<file path="config.mk">
export PLATFORM = asap7
export DESIGN_NAME = muldiv_unit
export DESIGN_NICKNAME = d
export VERILOG_FILES = /design/src/rtl/muldiv_pkg.sv /design/src/rtl/muldiv_unit.sv
export SDC_FILE = /design/constraint.sdc
export NUM_CORES = 1
export LEC_CHECK = 0
export ABC_AREA = 1
export BUFFER_PORTS_ARGS = -buffer_cell BUFx2_ASAP7_75t_R
export CAP_MARGIN = 0
export CORE_ASPECT_RATIO = 1.2
export CORE_UTILIZATION = 60
export CORNER = TC
export DETAILED_ROUTE_END_ITERATION = 12
export PLACE_DENSITY_LB_ADDON = 0.25
export SLEW_MARGIN = 5
export SYNTH_ARGS = -nofsm -noshare
export SYNTH_HDL_FRONTEND = slang
export SYNTH_SLANG_ARGS = --single-unit
</file>
<file path="constraint.sdc">
# times in ps, capacitances in fF
create_clock -name CLK -period 635 [get_ports CLK]
set_input_delay 31.75 -clock CLK [delete_from_list [all_inputs] [get_ports CLK]]
set_output_delay 31.75 -clock CLK [all_outputs]
set_load 2 [all_outputs]
</file>
<file path="src/rtl/muldiv_pkg.sv">
// Shared definitions for the iterative RV32M multiply/divide unit.
package muldiv_pkg;

   localparam logic [2:0] OP_MUL    = 3'b000;
   localparam logic [2:0] OP_MULH   = 3'b001;
   localparam logic [2:0] OP_MULHSU = 3'b010;
   localparam logic [2:0] OP_MULHU  = 3'b011;
   localparam logic [2:0] OP_DIV    = 3'b100;
   localparam logic [2:0] OP_DIVU   = 3'b101;
   localparam logic [2:0] OP_REM    = 3'b110;
   localparam logic [2:0] OP_REMU   = 3'b111;

   typedef enum logic [1:0] {
      IDLE = 2'd0,
      PREP = 2'd1,
      CALC = 2'd2,
      FIX  = 2'd3
   } state_t;

   // Divide family (DIV, DIVU, REM, REMU)
   function automatic logic is_div(input logic [2:0] f);
      return f[2];
   endfunction

   // rs1 is interpreted as a signed value
   function automatic logic is_signed_a(input logic [2:0] f);
      return (f == OP_MULH) || (f == OP_MULHSU) || (f == OP_DIV) || (f == OP_REM);
   endfunction

   // rs2 is interpreted as a signed value
   function automatic logic is_signed_b(input logic [2:0] f);
      return (f == OP_MULH) || (f == OP_DIV) || (f == OP_REM);
   endfunction

   // Result comes from the upper half of the shift register (MULH*, REM*)
   function automatic logic hi_half(input logic [2:0] f);
      return (f == OP_MULH) || (f == OP_MULHSU) || (f == OP_MULHU) ||
             (f == OP_REM)  || (f == OP_REMU);
   endfunction

endpackage

</file>
<file path="src/rtl/muldiv_unit.sv">
// Iterative radix-2 RV32M multiply/divide unit with start/busy/done handshake.
module muldiv_unit
   import muldiv_pkg::*;
#(
   parameter int unsigned WIDTH = 32
)(
   input  logic             CLK,
   input  logic             Reset,
   input  logic             start,
   input  logic [2:0]       op,
   input  logic [WIDTH-1:0] a,
   input  logic [WIDTH-1:0] b,
   output logic             busy,
   output logic             done,
   output logic [WIDTH-1:0] result
);

   localparam int unsigned CNT_W = $clog2(WIDTH) + 1;
   localparam int unsigned AW    = WIDTH + 2;

   state_t                 state, state_nxt;
   logic [2:0]             op_r, op_nxt;
   logic [2*WIDTH-1:0]     acc, acc_nxt;
   logic [WIDTH-1:0]       opnd, opnd_nxt;
   logic [CNT_W-1:0]       cnt, cnt_nxt;
   logic                   sign, sign_nxt;
   logic                   busy_nxt, done_nxt;
   logic [WIDTH-1:0]       result_nxt;

   logic                   div_op;
   logic [WIDTH:0]         add_x, add_y;
   logic [AW-1:0]          add_s;
   logic [WIDTH-1:0]       a_in, b_in, mag_a, mag_b;
   logic                   a_neg, b_neg, div_zero, div_ovf;
   logic [2*WIDTH-1:0]     full;
   logic [WIDTH-1:0]       half;

   assign div_op = is_div(op_r);

   // Shared adder/subtractor: add multiplicand for MUL, trial-subtract divisor for DIV
   always_comb begin
      add_x = div_op ? acc[2*WIDTH-1:WIDTH-1] : {1'b0, acc[2*WIDTH-1:WIDTH]};
      add_y = div_op ? ~{1'b0, opnd} : {1'b0, opnd};
      add_s = AW'(add_x) + AW'(add_y) + AW'(div_op);
   end

   // Operand magnitudes and special-case detection; raw a sits in acc low, raw b in opnd
   always_comb begin
      a_in     = acc[WIDTH-1:0];
      b_in     = opnd;
      a_neg    = is_signed_a(op_r) & a_in[WIDTH-1];
      b_neg    = is_signed_b(op_r) & b_in[WIDTH-1];
      mag_a    = a_neg ? -a_in : a_in;
      mag_b    = b_neg ? -b_in : b_in;
      div_zero = div_op && (b_in == '0);
      div_ovf  = ((op_r == OP_DIV) || (op_r == OP_REM)) &&
                 (a_in == {1'b1, {(WIDTH-1){1'b0}}}) && (b_in == '1);
   end

   // Sign fix-up and half selection for the final result
   always_comb begin
      full = (!div_op && sign) ? -acc : acc;
      half = hi_half(op_r) ? full[2*WIDTH-1:WIDTH] : full[WIDTH-1:0];
      if (div_op && sign) begin
         half = -half;
      end
   end

   // Next-state and datapath update
   always_comb begin
      state_nxt  = state;
      op_nxt     = op_r;
      acc_nxt    = acc;
      opnd_nxt   = opnd;
      cnt_nxt    = cnt;
      sign_nxt   = sign;
      busy_nxt   = busy;
      done_nxt   = 1'b0;
      result_nxt = result;
      case (state)
         IDLE: begin
            if (start) begin
               op_nxt    = op;
               acc_nxt   = {{WIDTH{1'b0}}, a};
               opnd_nxt  = b;
               busy_nxt  = 1'b1;
               state_nxt = PREP;
            end
         end
         PREP: begin
            cnt_nxt = CNT_W'(WIDTH);
            if (div_zero) begin
               // quotient all ones, remainder = dividend
               acc_nxt   = {a_in, {WIDTH{1'b1}}};
               sign_nxt  = 1'b0;
               state_nxt = FIX;
            end else if (div_ovf) begin
               acc_nxt   = {{WIDTH{1'b0}}, 1'b1, {(WIDTH-1){1'b0}}};
               sign_nxt  = 1'b0;
               state_nxt = FIX;
            end else begin
               sign_nxt  = (div_op && hi_half(op_r)) ? a_neg : (a_neg ^ b_neg);
               acc_nxt   = {{WIDTH{1'b0}}, (div_op ? mag_a : mag_b)};
               opnd_nxt  = div_op ? mag_b : mag_a;
               state_nxt = CALC;
            end
         end
         CALC: begin
            cnt_nxt = cnt - CNT_W'(1);
            if (div_op) begin
               if (add_s[WIDTH+1]) begin
                  acc_nxt = {add_s[WIDTH-1:0], acc[WIDTH-2:0], 1'b1};
               end else begin
                  acc_nxt = {add_x[WIDTH-1:0], acc[WIDTH-2:0], 1'b0};
               end
            end else begin
               if (acc[0]) begin
                  acc_nxt = {add_s[WIDTH:0], acc[WIDTH-1:1]};
               end else begin
                  acc_nxt = {1'b0, acc[2*WIDTH-1:1]};
               end
            end
            if (cnt == CNT_W'(1)) begin
               state_nxt = FIX;
            end
         end
         FIX: begin
            result_nxt = half;
            done_nxt   = 1'b1;
            busy_nxt   = 1'b0;
            state_nxt  = IDLE;
         end
         default: begin
            state_nxt = IDLE;
         end
      endcase
   end

   // State and datapath registers with synchronous active-low reset
   always_ff @(posedge CLK) begin
      if (!Reset) begin
         state  <= IDLE;
         op_r   <= '0;
         acc    <= '0;
         opnd   <= '0;
         cnt    <= '0;
         sign   <= 1'b0;
         busy   <= 1'b0;
         done   <= 1'b0;
         result <= '0;
      end else begin
         state  <= state_nxt;
         op_r   <= op_nxt;
         acc    <= acc_nxt;
         opnd   <= opnd_nxt;
         cnt    <= cnt_nxt;
         sign   <= sign_nxt;
         busy   <= busy_nxt;
         done   <= done_nxt;
         result <= result_nxt;
      end
   end

endmodule

</file>
[Word-level counts from Yosys, hierarchy flattened]
Cells that the tools add are included.
Word-level totals
  register bits: 142
  bits of input ports: 70
  output and inout port bits: 34
  logic and storage cells: 95
Operators by class
  $add $sub $neg: 7
  equal/unequal tests: 16
  muxes and demuxes: 32
  bitwise gates (word level): 4
  reductions and logical operators: 27
Operators by type and width (number)
  two-way mux 64 bit: 6
  two-way mux 32 bit: 10
  case mux 64 bit (3 select lines): 1
  negator 32 bit: 3
  two-way mux 33 bit: 2
  equality test 32 bit, second input constant: 2
  negator 64 bit: 1
  case mux 32 bit (2 select lines): 1
  adder 33 x 33 -> 34 bit: 1
  adder 34 x 1 -> 34 bit: 1
  NOT 32 -> 33 bit: 1
  logical NOT 32 bit: 1
  case mux 6 bit (2 select lines): 1
  equality test 3 bit, second input constant: 3
  logical OR 1 bit: 9
  != test 2 bit, second input constant: 4
  case mux 2 bit (4 select lines): 1
  AND reduction 2 bit: 4
  two-way mux 1 bit: 7
  equality test 3 x 2 -> 1 bit, second input constant: 2
  equality test 6 x 1 -> 1 bit, second input constant: 1
  logical AND 1 bit: 6
  nonzero test 2 bit: 3
  subtractor 6 x 1 -> 6 bit, second input constant: 1
  11 further kinds: 14

[Depth between registers and ports, before layout]
Gate-level depths: netlist of run 1.
  depth in word-level cells: 10
  gate-level depth with buffers: 22
  mapped depth without buffers: 19

[Worst setup path before layout of run 1]
OpenSTA, ideal clock, no wires.
  path type: register to register
  from: reg op_r[2]
  to: reg acc[58]
  setup time: 20.6 ps
  data arrival time: 442.6 ps
  required time: 614.4 ps
  path slack: 171.8 ps
  cell stages (with the launch flop): 22
  path buffers: 3
  clock period less this slack: 463.2 ps
  path through: DFFHQNx1 > BUFx12f > BUFx12f > BUFx12f > NOR2x1 > AOI21x1 > NAND2x1 > NAND2x1 > INVx1 > FAx1 > NOR2x1 > OAI21x1 > OAI21x1 > AOI21x1 > INVx1 > NAND2x1 > NAND2x1 > XOR2x2 > NOR2x1 > NOR2x1 > OAI21x1 > AOI21x1
Between the ends
  cells in the longest elaborated chain, start to end: 6
  elaborated cells on any way between the ends: 10
  classes of those cells: add/sub: 2; mux: 7; reduce/logical: 1
Ends and longest elaborated chain
  from (decl): line muldiv_unit.sv:22  | logic [2:0] op_r, op_nxt;
  from (signal assigned): line muldiv_unit.sv:153  | op_r <= op_nxt;
  two-way mux 33 bit (on tied branches): line muldiv_unit.sv:42, muldiv_unit.sv:43
  adder 33 x 33 -> 34 bit: line muldiv_unit.sv:44  | add_s = AW'(add_x) + AW'(add_y) + AW'(div_op);
  adder 34 x 1 -> 34 bit: line muldiv_unit.sv:44
  two-way mux 64 bit (on tied branches): line muldiv_unit.sv:117, muldiv_unit.sv:111
  two-way mux 64 bit: line muldiv_unit.sv:110  | if (div_op) begin
  case mux 64 bit (3 select lines) *: line muldiv_unit.sv:80  | case (state)
  to (signal assigned): line muldiv_unit.sv:154  | acc <= acc_nxt;
  to (decl): line muldiv_unit.sv:23  | logic [2*WIDTH-1:0] acc, acc_nxt;
Every way passes the cells marked *; elsewhere a longest branch is shown, timed or not.
A chain may end at the register's enable or synchronous reset.

[Final worst setup path of run 1]
  from: reg op_r[2]
  to: reg acc[43]
The elaborated chain is that of the path after synthesis.

==> flow_summary.yaml, run 1 <==
run_status:
  status: "finished clean"
clocking:
  h-tree-depth: 4
  numCtsBuffers: 17
  cts_setup_buffers: 0
  cts_tree: "done"
  clk_latency_ps: 90
  root_buffer: "BUFx8"
  cts.path.max_buffers: 2
  clk_pin_slew_ps: 14
  clock_sinks: 142
synthesis:
  yosysSeqAreaShare_pct: 14.8
  syn-num-nets: 2685
  yosys_most_used_dff: "DFFHQNx1"
  avgSynthCellArea_um2: 0.107
  async_reset_ff_share_pct: 0
  syn_area_um2: 280
  yosys_warnings: 1
  ys_ff_latch: 142
  ys_types: 45
  synthCells: 2614
setup_path:
  path_max_fanout: 39
  ff2ff_path_depth: 17
  worstSetupStartpointType: "register"
  r2r_end: "acc[43]$_SDFFE_PN0P_"
  crit_path_end_kind: "register"
  r2r_start: "op_r[2]$_SDFFE_PN0P_"
  rrSetupSlack_ps: 22
  crit_arrival_ps: 676
  crit_type: "reg -> reg"
  cp.required_ps: 698
global_routing:
  grt_usage_pct: 17.5
  grt_remaining_overflow: 0
  grt_pass1_wl_um: 12000
  grt_max_degree: 64
  grt_pass1_vias: 20966
final_layout:
  final_cell_mix: "INVx1, NOR2x1, AO21x1"
  drive_gt1_share_pct: 25.6
  syn2layout_area_growth_pct: 5.01
  nets: 2723
  insertedDiodeCount: 0
  final_common_cell: "INVx1"
  fin_cells: 2839
  fillCellCount: 2543
floorplan:
  pin_count: 104
  die_y_um: 25.6
  die_w_um: 21.7
  rows: 87
  die_area_um2: 557
  coreArea_um2: 462
  start_util_pct: 60.5
detailed_routing:
  drcViolationCount: 0
  wl_per_cell_um: 2.88
  ant_nets: 0
  drt_iter0_markers: 505
  finalWirelength_um: 8190
  vias: 23798
  firstDrtPassIters: 4
  avgViaCountPerCell: 8.38
timing:
  relSlewSlack_pct: 18.9
  post-route-period-util_pct: 96.5
  hold_viol: 0
  setup_viol: 0
  finClkSkew_ps: 16.9
  clock.fmax_ghz: 1.63
  worst_pin_slew_ps: 259
  min_period_ps: 613
  finalSetupTns_ps: 0
  slew_violations: 0
  rsz0062_at_grt: "false"
placement:
  place_congestion: 0.689
  port_buffers: 103
  place_hpwl_um: 6660
  place_inst: 2775
hold_path:
  min_path_cells: 4
  hp-class: "in -> reg"
  hold_end: "b_in[31]$_SDFFE_PN0P_"
  min_from: "b[31]"
pwr:
  p_per_area_mw_per_mm2: 6920
  peakVddDrop_mv: 2.66
  leakage_nw: 254
run:
  maxCapViolations: 0
[repair_timing]
| action | CTS | global route |
|---|---|---|
| hold endpoints to repair | 27 | 2 |
| gates resized for setup | 0 | 0 |
| setup endpoints to repair | 0 | 0 |
| hold buffers | 30 | 2 |
[layout make-up]
type | count | area (um2) | area share (%)
Multi-Input combinational cell | 1985 | 210 | 71.6
Inverter | 328 | 14.6 | 4.96
Tap cell | 174 | 5.07 | 1.73
Clock buffer | 22 | 6.81 | 2.32
Timing Repair Buffer | 178 | 14.1 | 4.81
Sequential cell | 142 | 41.4 | 14.1
Clock inverter | 10 | 1.44 | 0.492
[per-stage QoR]
step	area, um2	setup slack [ps]	utilization (%)	total power (W)	hold slack [ps]
final	294	22.2	63.6	0.00203	1.99
after global routing	294	23.7	63.6	0.00208	0.419
after CTS	293	50.6	63.5	0.00201	0.326
after detailed placement	283	54.5	61.3	0.00163	59.5
after global placement	283	63.4	61.3	0.00162	59.4
after floorplan	280	172	-	0.00148	42.6
[logic make-up after synthesis]
logic type,count (synthesis),synth area share (%)
adder cells (fa/ha/maj),2,0.120
flip-flops,142,14.8
AO/OA/AOI/OAI,980,37.8
AND/OR/NAND/NOR,846,28.2
XOR/XNOR,157,9.03
buffers and inverters,487,10.0
[sequential cells by signal, summed over array words and instances, names as in the netlist]
signal / flops
cnt: 6
sign: 1
acc: 64
busy: 1
done: 1
result: 32
state: 2
op_r: 3
b_in: 32
[Yosys cell counts (all sizes together), types with 4 or more instances]
cell type | instances | area share, %
OAI21 | 147 | 6.1
DFFHQN | 142 | 15
AO22 | 19 | 0.89
XOR2 | 132 | 7.6
OR5 | 4 | 0.17
OR3 | 20 | 0.63
AO221 | 25 | 1.3
AO32 | 8 | 0.33
OR2 | 7 | 0.22
NOR3 | 15 | 0.86
OR4 | 8 | 0.29
BUF | 159 | 4.8
AND3 | 49 | 1.5
OA21 | 164 | 6.0
INV | 328 | 5.2
AOI21 | 286 | 12
AND2 | 103 | 3.2
AND5 | 4 | 0.17
OA211 | 5 | 0.21
AO21 | 293 | 9.2
XNOR2 | 25 | 1.4
AOI22 | 24 | 1.3
NOR2 | 314 | 10
NAND2 | 285 | 9.2
NAND3 | 25 | 1.5
AND4 | 12 | 0.44
[where the power goes]
group	leakage [nW]	switching (W)	internal, W	total (W)
clock	12.1	0.000143	0.000239	0.000382
sequential	32.0	0.0000765	0.000332	0.000408
combinational	210	0.000761	0.000481	0.00124
total	254	0.000980	0.00105	0.00203
[routing by layer]
metal	global-route usage [%]	routed length [um]	part of all wire [%]	vias to the layer above
M1	-	-	-	8714
M2	36.5	2570	31	12785
M3	38.3	4180	51	2072
M4	4.81	1100	13	222
M5	4.96	327	4.0	5
M6	0	8	0.098	0
M7	0	0	0	-
[worst max path at each step]
stage                         start                 endpoint  slack (ps)  cells past startpoint
2_1_floorplan  op_r[2]$_SDFFE_PN0P_     acc[58]$_SDFFE_PN0P_         172                     21
3_3_place_gp   op_r[2]$_SDFFE_PN0P_  result[22]$_SDFFE_PN0P_          63                     13
3_5_place_dp   op_r[2]$_SDFFE_PN0P_  result[22]$_SDFFE_PN0P_          55                     13
4_1_cts        op_r[2]$_SDFFE_PN0P_  result[16]$_SDFFE_PN0P_          51                     12
5_1_grt        op_r[2]$_SDFFE_PN0P_     acc[43]$_SDFFE_PN0P_          24                     17
6_report       op_r[2]$_SDFFE_PN0P_     acc[43]$_SDFFE_PN0P_          22                     17
[worst max-delay path, cell delays in order (launching register included)]
cell      delay, ps
DFFHQNx3         84
BUFx6f           33
XOR2x2           57
INVx1            15
XOR2x2           43
AND2x2           24
INVx1            14
NOR2x1           19
AND2x2           31
NAND2x1          13
AOI21x1          18
OAI21x1          29
NAND2x2          20
BUFx3            50
NOR2x1           26
AOI21x1          18
OAI21x1          13
AOI21x1          18
No activity file was read; power rests on OpenSTA's default activity.
==> inputs of run 2 (changes only) <==
- ABC_AREA: 1 -> 0
==> flow_summary.yaml, run 2 <==
run_status:
  status: "finished clean"
final_layout:
  syn2layout_area_growth_pct: 3.54
  largest_register_ffs: 64
  final_cell_mix: "AO21x1, OA211x2, AND2x2"
  drive_gt1_share_pct: 42.0
  top_register: "acc"
  final_common_cell: "AO21x1"
  insertedDiodeCount: 0
  nets: 2544
  fin_cells: 2659
global_routing:
  m4_usage_pct: 8.62
  busiest_layer: "M3"
  use_m2_pct: 38.9
  grt_pass1_vias: 22582
  grt_util_m3_pct: 40.2
  grt_pass1_wl_um: 13500
  grt_remaining_overflow: 0
  grt_usage_pct: 19.7
  grt_max_degree: 77
synthesis:
  ys_types: 50
  synthTopCellsByArea: "DFFHQNx1, AO21x1, OA211x2"
  synth_most_common_cell: "AO21x1"
  async_reset_ff_share_pct: 0
  synth_fa_ha_area_share_pct: 0.493
  ys_ff_latch: 142
  yosysSeqAreaShare_pct: 14.7
  synth_xor_area_share_pct: 8.57
  synthCells: 2501
  synth_comb_area_leader: "compound AO/OA/AOI/OAI gates"
  synth_compound_area_share_pct: 36.5
  yosys_most_used_dff: "DFFHQNx1"
  synth_top_area_cell: "DFFHQNx1"
  synthTopCellsByCount: "AO21x1, BUFx2, OA211x2"
  synth_top_cell_area_share_pct: 14.7
  syn-num-nets: 2572
  yosys.area_share.simple_pct: 30.6
  avgSynthCellArea_um2: 0.112
  syn_area_um2: 281
  yosys_warnings: 1
setup_path:
  crit_type: "reg -> reg"
  path_max_fanout: 76
  cpPeakStageDelay_ps: 79
  r2r_end: "acc[51]$_SDFFE_PN0P_"
  crit_arrival_ps: 653
  worst_path_dominant_cell_family: "simple AND/OR/NAND/NOR gates"
  worst-path-buf-inv: 1
  critPathSlowestCell: "DFFHQNx3"
  crit_path_end_kind: "register"
  rrSetupSlack_ps: 39
  worstSetupStartpointType: "register"
  path_cells: "BUFx6f, AND2x2, OR3x1, OA211x2, AND4x1, AND3x1, AO221x1, OA211x2, OR2x2, OR3x1, OA211x2, AOI221x1"
  r2r_start: "op_r[2]$_SDFFE_PN0P_"
  ff2ff_path_depth: 12
  cpMostUsedCell: "OA211x2"
  cp.required_ps: 692
hold_path:
  min_path_cells: 3
  hold_end: "b_in[29]$_SDFFE_PN0P_"
  hp-class: "in -> reg"
  min_from: "b[29]"
detailed_routing:
  drcViolationCount: 0
  firstDrtPassIters: 7
  avgViaCountPerCell: 9.95
  wl_per_cell_um: 3.57
  drt_iter0_markers: 895
  ant_nets: 0
  vias: 26448
  finalWirelength_um: 9480
clocking:
  cts_tree: "done"
  clk_latency_ps: 93
  numCtsBuffers: 17
  cts.path.max_buffers: 2
  clock_sinks: 142
  root_buffer: "BUFx8"
  clk_pin_slew_ps: 14
  h-tree-depth: 4
  cts_setup_buffers: 0
placement:
  port_buffers: 103
  place_congestion: 0.702
  place_inst: 2613
  place_hpwl_um: 7190
timing:
  setup_viol: 0
  min_period_ps: 596
  relSlewSlack_pct: 12.9
  clock.fmax_ghz: 1.68
  finalSetupTns_ps: 0
  rsz0062_at_grt: "false"
  hold_viol: 0
  post-route-period-util_pct: 93.9
  slew_violations: 0
  worst_pin_slew_ps: 279
  finClkSkew_ps: 17.9
floorplan:
  die_area_um2: 559
  rows: 87
  start_util_pct: 60.7
  pin_count: 104
  coreArea_um2: 463
  die_y_um: 25.7
  die_w_um: 21.8
pwr:
  peakVddDrop_mv: 2.98
  power_frac_seq_pct: 22.4
  p_per_area_mw_per_mm2: 5850
  comb_power_share_pct: 57.0
  leakage_nw: 267
  power_frac_clock_pct: 20.6
  p_switching_w: 0.000725
  p_int_w: 0.000976
  switching_share_pct: 42.6
run:
  maxCapViolations: 0
==> run 2: worst max-delay path by stage <==
stage / startpoint / to / depth (start not counted)
finish: op_r[2]$_SDFFE_PN0P_ / acc[51]$_SDFFE_PN0P_ / 12
global route: op_r[2]$_SDFFE_PN0P_ / acc[51]$_SDFFE_PN0P_ / 12
CTS: op_r[2]$_SDFFE_PN0P_ / acc[51]$_SDFFE_PN0P_ / 13
detailed placement: op_r[2]$_SDFFE_PN0P_ / acc[36]$_SDFFE_PN0P_ / 12
global placement: op_r[2]$_SDFFE_PN0P_ / acc[36]$_SDFFE_PN0P_ / 12
floorplan: op_r[2]$_SDFFE_PN0P_ / acc[61]$_SDFFE_PN0P_ / 21
==> run 2: layout make-up <==
cell class                 count  area (um2)
clock inverter                12        1.84
multi-input combinational   1960         214
tap                          174        5.07
sequential                   142        41.5
inverter                     162        7.12
fill                        2528         172
timing repair buffer         190        15.5
clock buffer                  19        5.86
==> run 2: repair_timing <==
action                                 in CTS  in global routing
resized for setup                           0                  0
hold buffers                               12                  3
endpoints found under the hold margin      12                  3
==> run 2: metal layers <==
metal	wire length, um	vias to the layer above	part of all wire, %
M1	-	9145	-
M2	2610	13806	28
M3	4590	3008	48
M4	1670	450	18
M5	547	29	5.8
M6	26	10	0.27
M7	40	-	0.42
==> run 2: kinds of logic (layout without fill, tap and decap cells) <==
logic type,after synthesis,in the layout
AND/OR/NAND/NOR,912,912
AO/OA/AOI/OAI,888,888
buffers and inverters,399,383
XOR/XNOR,150,150
flip-flops,142,142
adder cells (fa/ha/maj),10,10
==> run 2: worst reg2reg max path, stage delays in order, from the launching register on <==
cell and delay (ps):
DFFHQNx3 79, BUFx6f 41, AND2x2 85, OR3x1 37, OA211x2 49, AND4x1 24, AND3x1 19, AO221x1 39
OA211x2 40, OR2x2 59, OR3x1 45, OA211x2 39, AOI221x1 16
==> run 2: metrics by stage <==
stage	utilization, %	hold slack, ps	instance area, um2	setup WS [ps]	total power, W
after CTS	62.8	0.543	291	60.2	0.00167
after global placement	60.9	66.1	282	69.7	0.00132
after floorplan	-	44.4	281	1.42	0.00120
after detailed placement	60.9	65.8	282	62.3	0.00132
after global routing	62.8	0.528	291	34.1	0.00173
final	62.8	1.98	291	39.0	0.00170
==> run 2: power by group through the flow <==
stage	sequential (W)	combinational (W)	clock, W
6_report	0.000381	0.000969	0.000351
5_1_grt	0.000381	0.000986	0.000360
4_1_cts	0.000378	0.000944	0.000350
3_5_place_dp	0.000385	0.000940	0
3_3_place_gp	0.000385	0.000933	0
2_1_floorplan	0.000342	0.000855	0
==> inputs of run 3 (changes only) <==
- CELL_PAD_IN_SITES_DETAIL_PLACEMENT: not set -> 0
- CELL_PAD_IN_SITES_GLOBAL_PLACEMENT: not set -> 1
- CORE_UTILIZATION: 60 -> 50
- PLACE_DENSITY: not set -> 0.9
- PLACE_DENSITY_LB_ADDON: 0.25 -> not set
==> flow_summary.yaml, run 3 (synthesized netlist as in run 2, its figures left out) <==
pwr:
  p_switching_w: 0.000731
  peakVddDrop_mv: 3.90
  comb_power_share_pct: 56.5
  p_int_w: 0.000980
  finalPower_w: 0.00171
  p_per_area_mw_per_mm2: 5860
  switching_share_pct: 42.7
  leakage_nw: 268
  power_frac_seq_pct: 22.5
  power_frac_clock_pct: 21.0
run_status:
  status: "finished clean"
hold_path:
  hp-class: "in -> reg"
timing:
  min_period_ps: 634
  rsz0062_at_grt: "false"
  slew_violations: 0
  relSlewSlack_pct: 20.1
  finalSetupTns_ps: 0
  post-route-period-util_pct: 99.8
  worst_pin_slew_ps: 256
  setup_viol: 0
  hold_viol: 0
  finClkSkew_ps: 7.68
  clock.fmax_ghz: 1.58
final_layout:
  top_register: "acc"
  final_common_cell: "AO21x1"
  seq_area_um2: 41.5
  largest_register_ffs: 64
  multiInputGateArea_um2: 214
  drive_gt1_share_pct: 42.1
  final_cell_mix: "AO21x1, OA211x2, AND2x2"
  nets: 2546
  syn2layout_area_growth_pct: 4.00
  fillCellCount: 2853
  insertedDiodeCount: 0
detailed_routing:
  ant_nets: 0
  top_layer: "M7"
  wl_per_cell_um: 3.63
  m4_length_um: 1610
  wl_m3_um: 4770
  drt_iter0_markers: 807
  vias: 26679
  finalWirelength_um: 9720
  avgViaCountPerCell: 9.96
  firstDrtPassIters: 5
  drcViolationCount: 0
  m2_length_um: 2660
global_routing:
  grt_remaining_overflow: 0
  grt_max_degree: 59
  grt_pass1_wl_um: 13800
  grt_pass1_vias: 22593
  grt_usage_pct: 17.0
run:
  maxCapViolations: 0
placement:
  port_buffers: 103
  place_hpwl_um: 7400
  place_congestion: 0.727
floorplan:
  die_area_um2: 661
  die_y_um: 28.0
  die_w_um: 23.6
  rows: 95
  start_util_pct: 50.7
  pin_count: 104
  coreArea_um2: 554
setup_path:
  worstSetupStartpointType: "register"
  crit_arrival_ps: 706
  critPathSlowestCell: "DFFHQNx3"
  path_cells: "BUFx6f, BUFx6f, NAND2x1, BUFx6f, BUFx6f, OR3x1, AOI21x1, OR5x1, AND3x1, AO21x1, OA211x2, AND3x1, OR3x1, OA211x2"
  path_max_fanout: 52
  cp.required_ps: 707
  cpMostUsedCell: "BUFx6f"
  crit_type: "reg -> reg"
  cpPeakStageDelay_ps: 81
  crit_path_end_kind: "register"
clocking:
  clk_latency_ps: 83
  root_buffer: "BUFx8"
  clock_sinks: 142
  ctsHoldBuffers: 7
  h-tree-depth: 4
  cts_tree: "done"
  cts-resized-gates: 0
  cts.path.max_buffers: 2
  numCtsBuffers: 17
  cts_setup_buffers: 0
  clk_pin_slew_ps: 17
==> run 3: cell types whose count changed in the layout (fill, tap and decap cells not counted) <==
cell	change
INVx8	-1
BUFx4f	+2
BUFx2	-6
BUFx10	-1
CKINVDCx5p33	+2
INVx3	-1
BUFx3	+7
INVx5	-1
BUFx6f	+2
==> run 3: per-layer routing <==
metal,track usage [%],vias to the layer above
M2,33.7,14026
M7,0.393,-
M3,35.0,2981
M5,7.02,34
M4,6.45,477
M1,-,9149
M6,0.405,12
==> run 3: final timing paths <==
check | start | endpoint | slack [ps] | depth (start not counted)
setup / recovery | op_r[2]$_SDFFE_PN0P_ | result[30]$_SDFFE_PN0P_ | 1 | 14
hold / removal | b[27] | b_in[27]$_SDFFE_PN0P_ | 3 | 3
setup reg to reg | op_r[2]$_SDFFE_PN0P_ | result[30]$_SDFFE_PN0P_ | 1 | 14
hold reg to reg | result[10]$_SDFFE_PN0P_ | result[10]$_SDFFE_PN0P_ | 67 | 2
==> run 3: final cells by class <==
| class | instances | area share (%) |
|---|---|---|
| sequential | 142 | 14.2 |
| clock buffer | 21 | 2.09 |
| multi-input combinational | 1960 | 73.3 |
| clock inverter | 11 | 0.738 |
| timing repair buffer | 192 | 5.39 |
| inverter | 162 | 2.43 |
| tap | 190 | 1.90 |
==> run 3: critical path, delay by kind of cell, from the launching register on <==
family | cells | cell delay, ps
AND/OR/NAND/NOR | 6 | 193
AO/OA/AOI/OAI | 4 | 116
buffers and inverters | 4 | 156
flip-flops | 1 | 81
==> run 3: power groups by stage <==
stage	Clock (W)	Combinational (W)	Sequential (W)
6_report	0.000360	0.000967	0.000385
5_1_grt	0.000367	0.000984	0.000385
4_1_cts	0.000357	0.000942	0.000382
3_5_place_dp	0	0.000939	0.000389
3_3_place_gp	0	0.000932	0.000389
2_1_floorplan	0	0.000855	0.000342
==> run 3: per-stage QoR <==
step,cells,area (um2),util [%],hold slack [ps],worst slack [ps]
finish,2678,292,52.7,3.38,1.25
global route,2678,292,52.7,0.252,14.0
CTS,2676,292,52.7,0.397,60.4
detailed placement,2637,283,51.1,66.4,70.7
global placement,2637,283,51.1,66.4,72.7
floorplan,2501,281,-,44.4,1.42
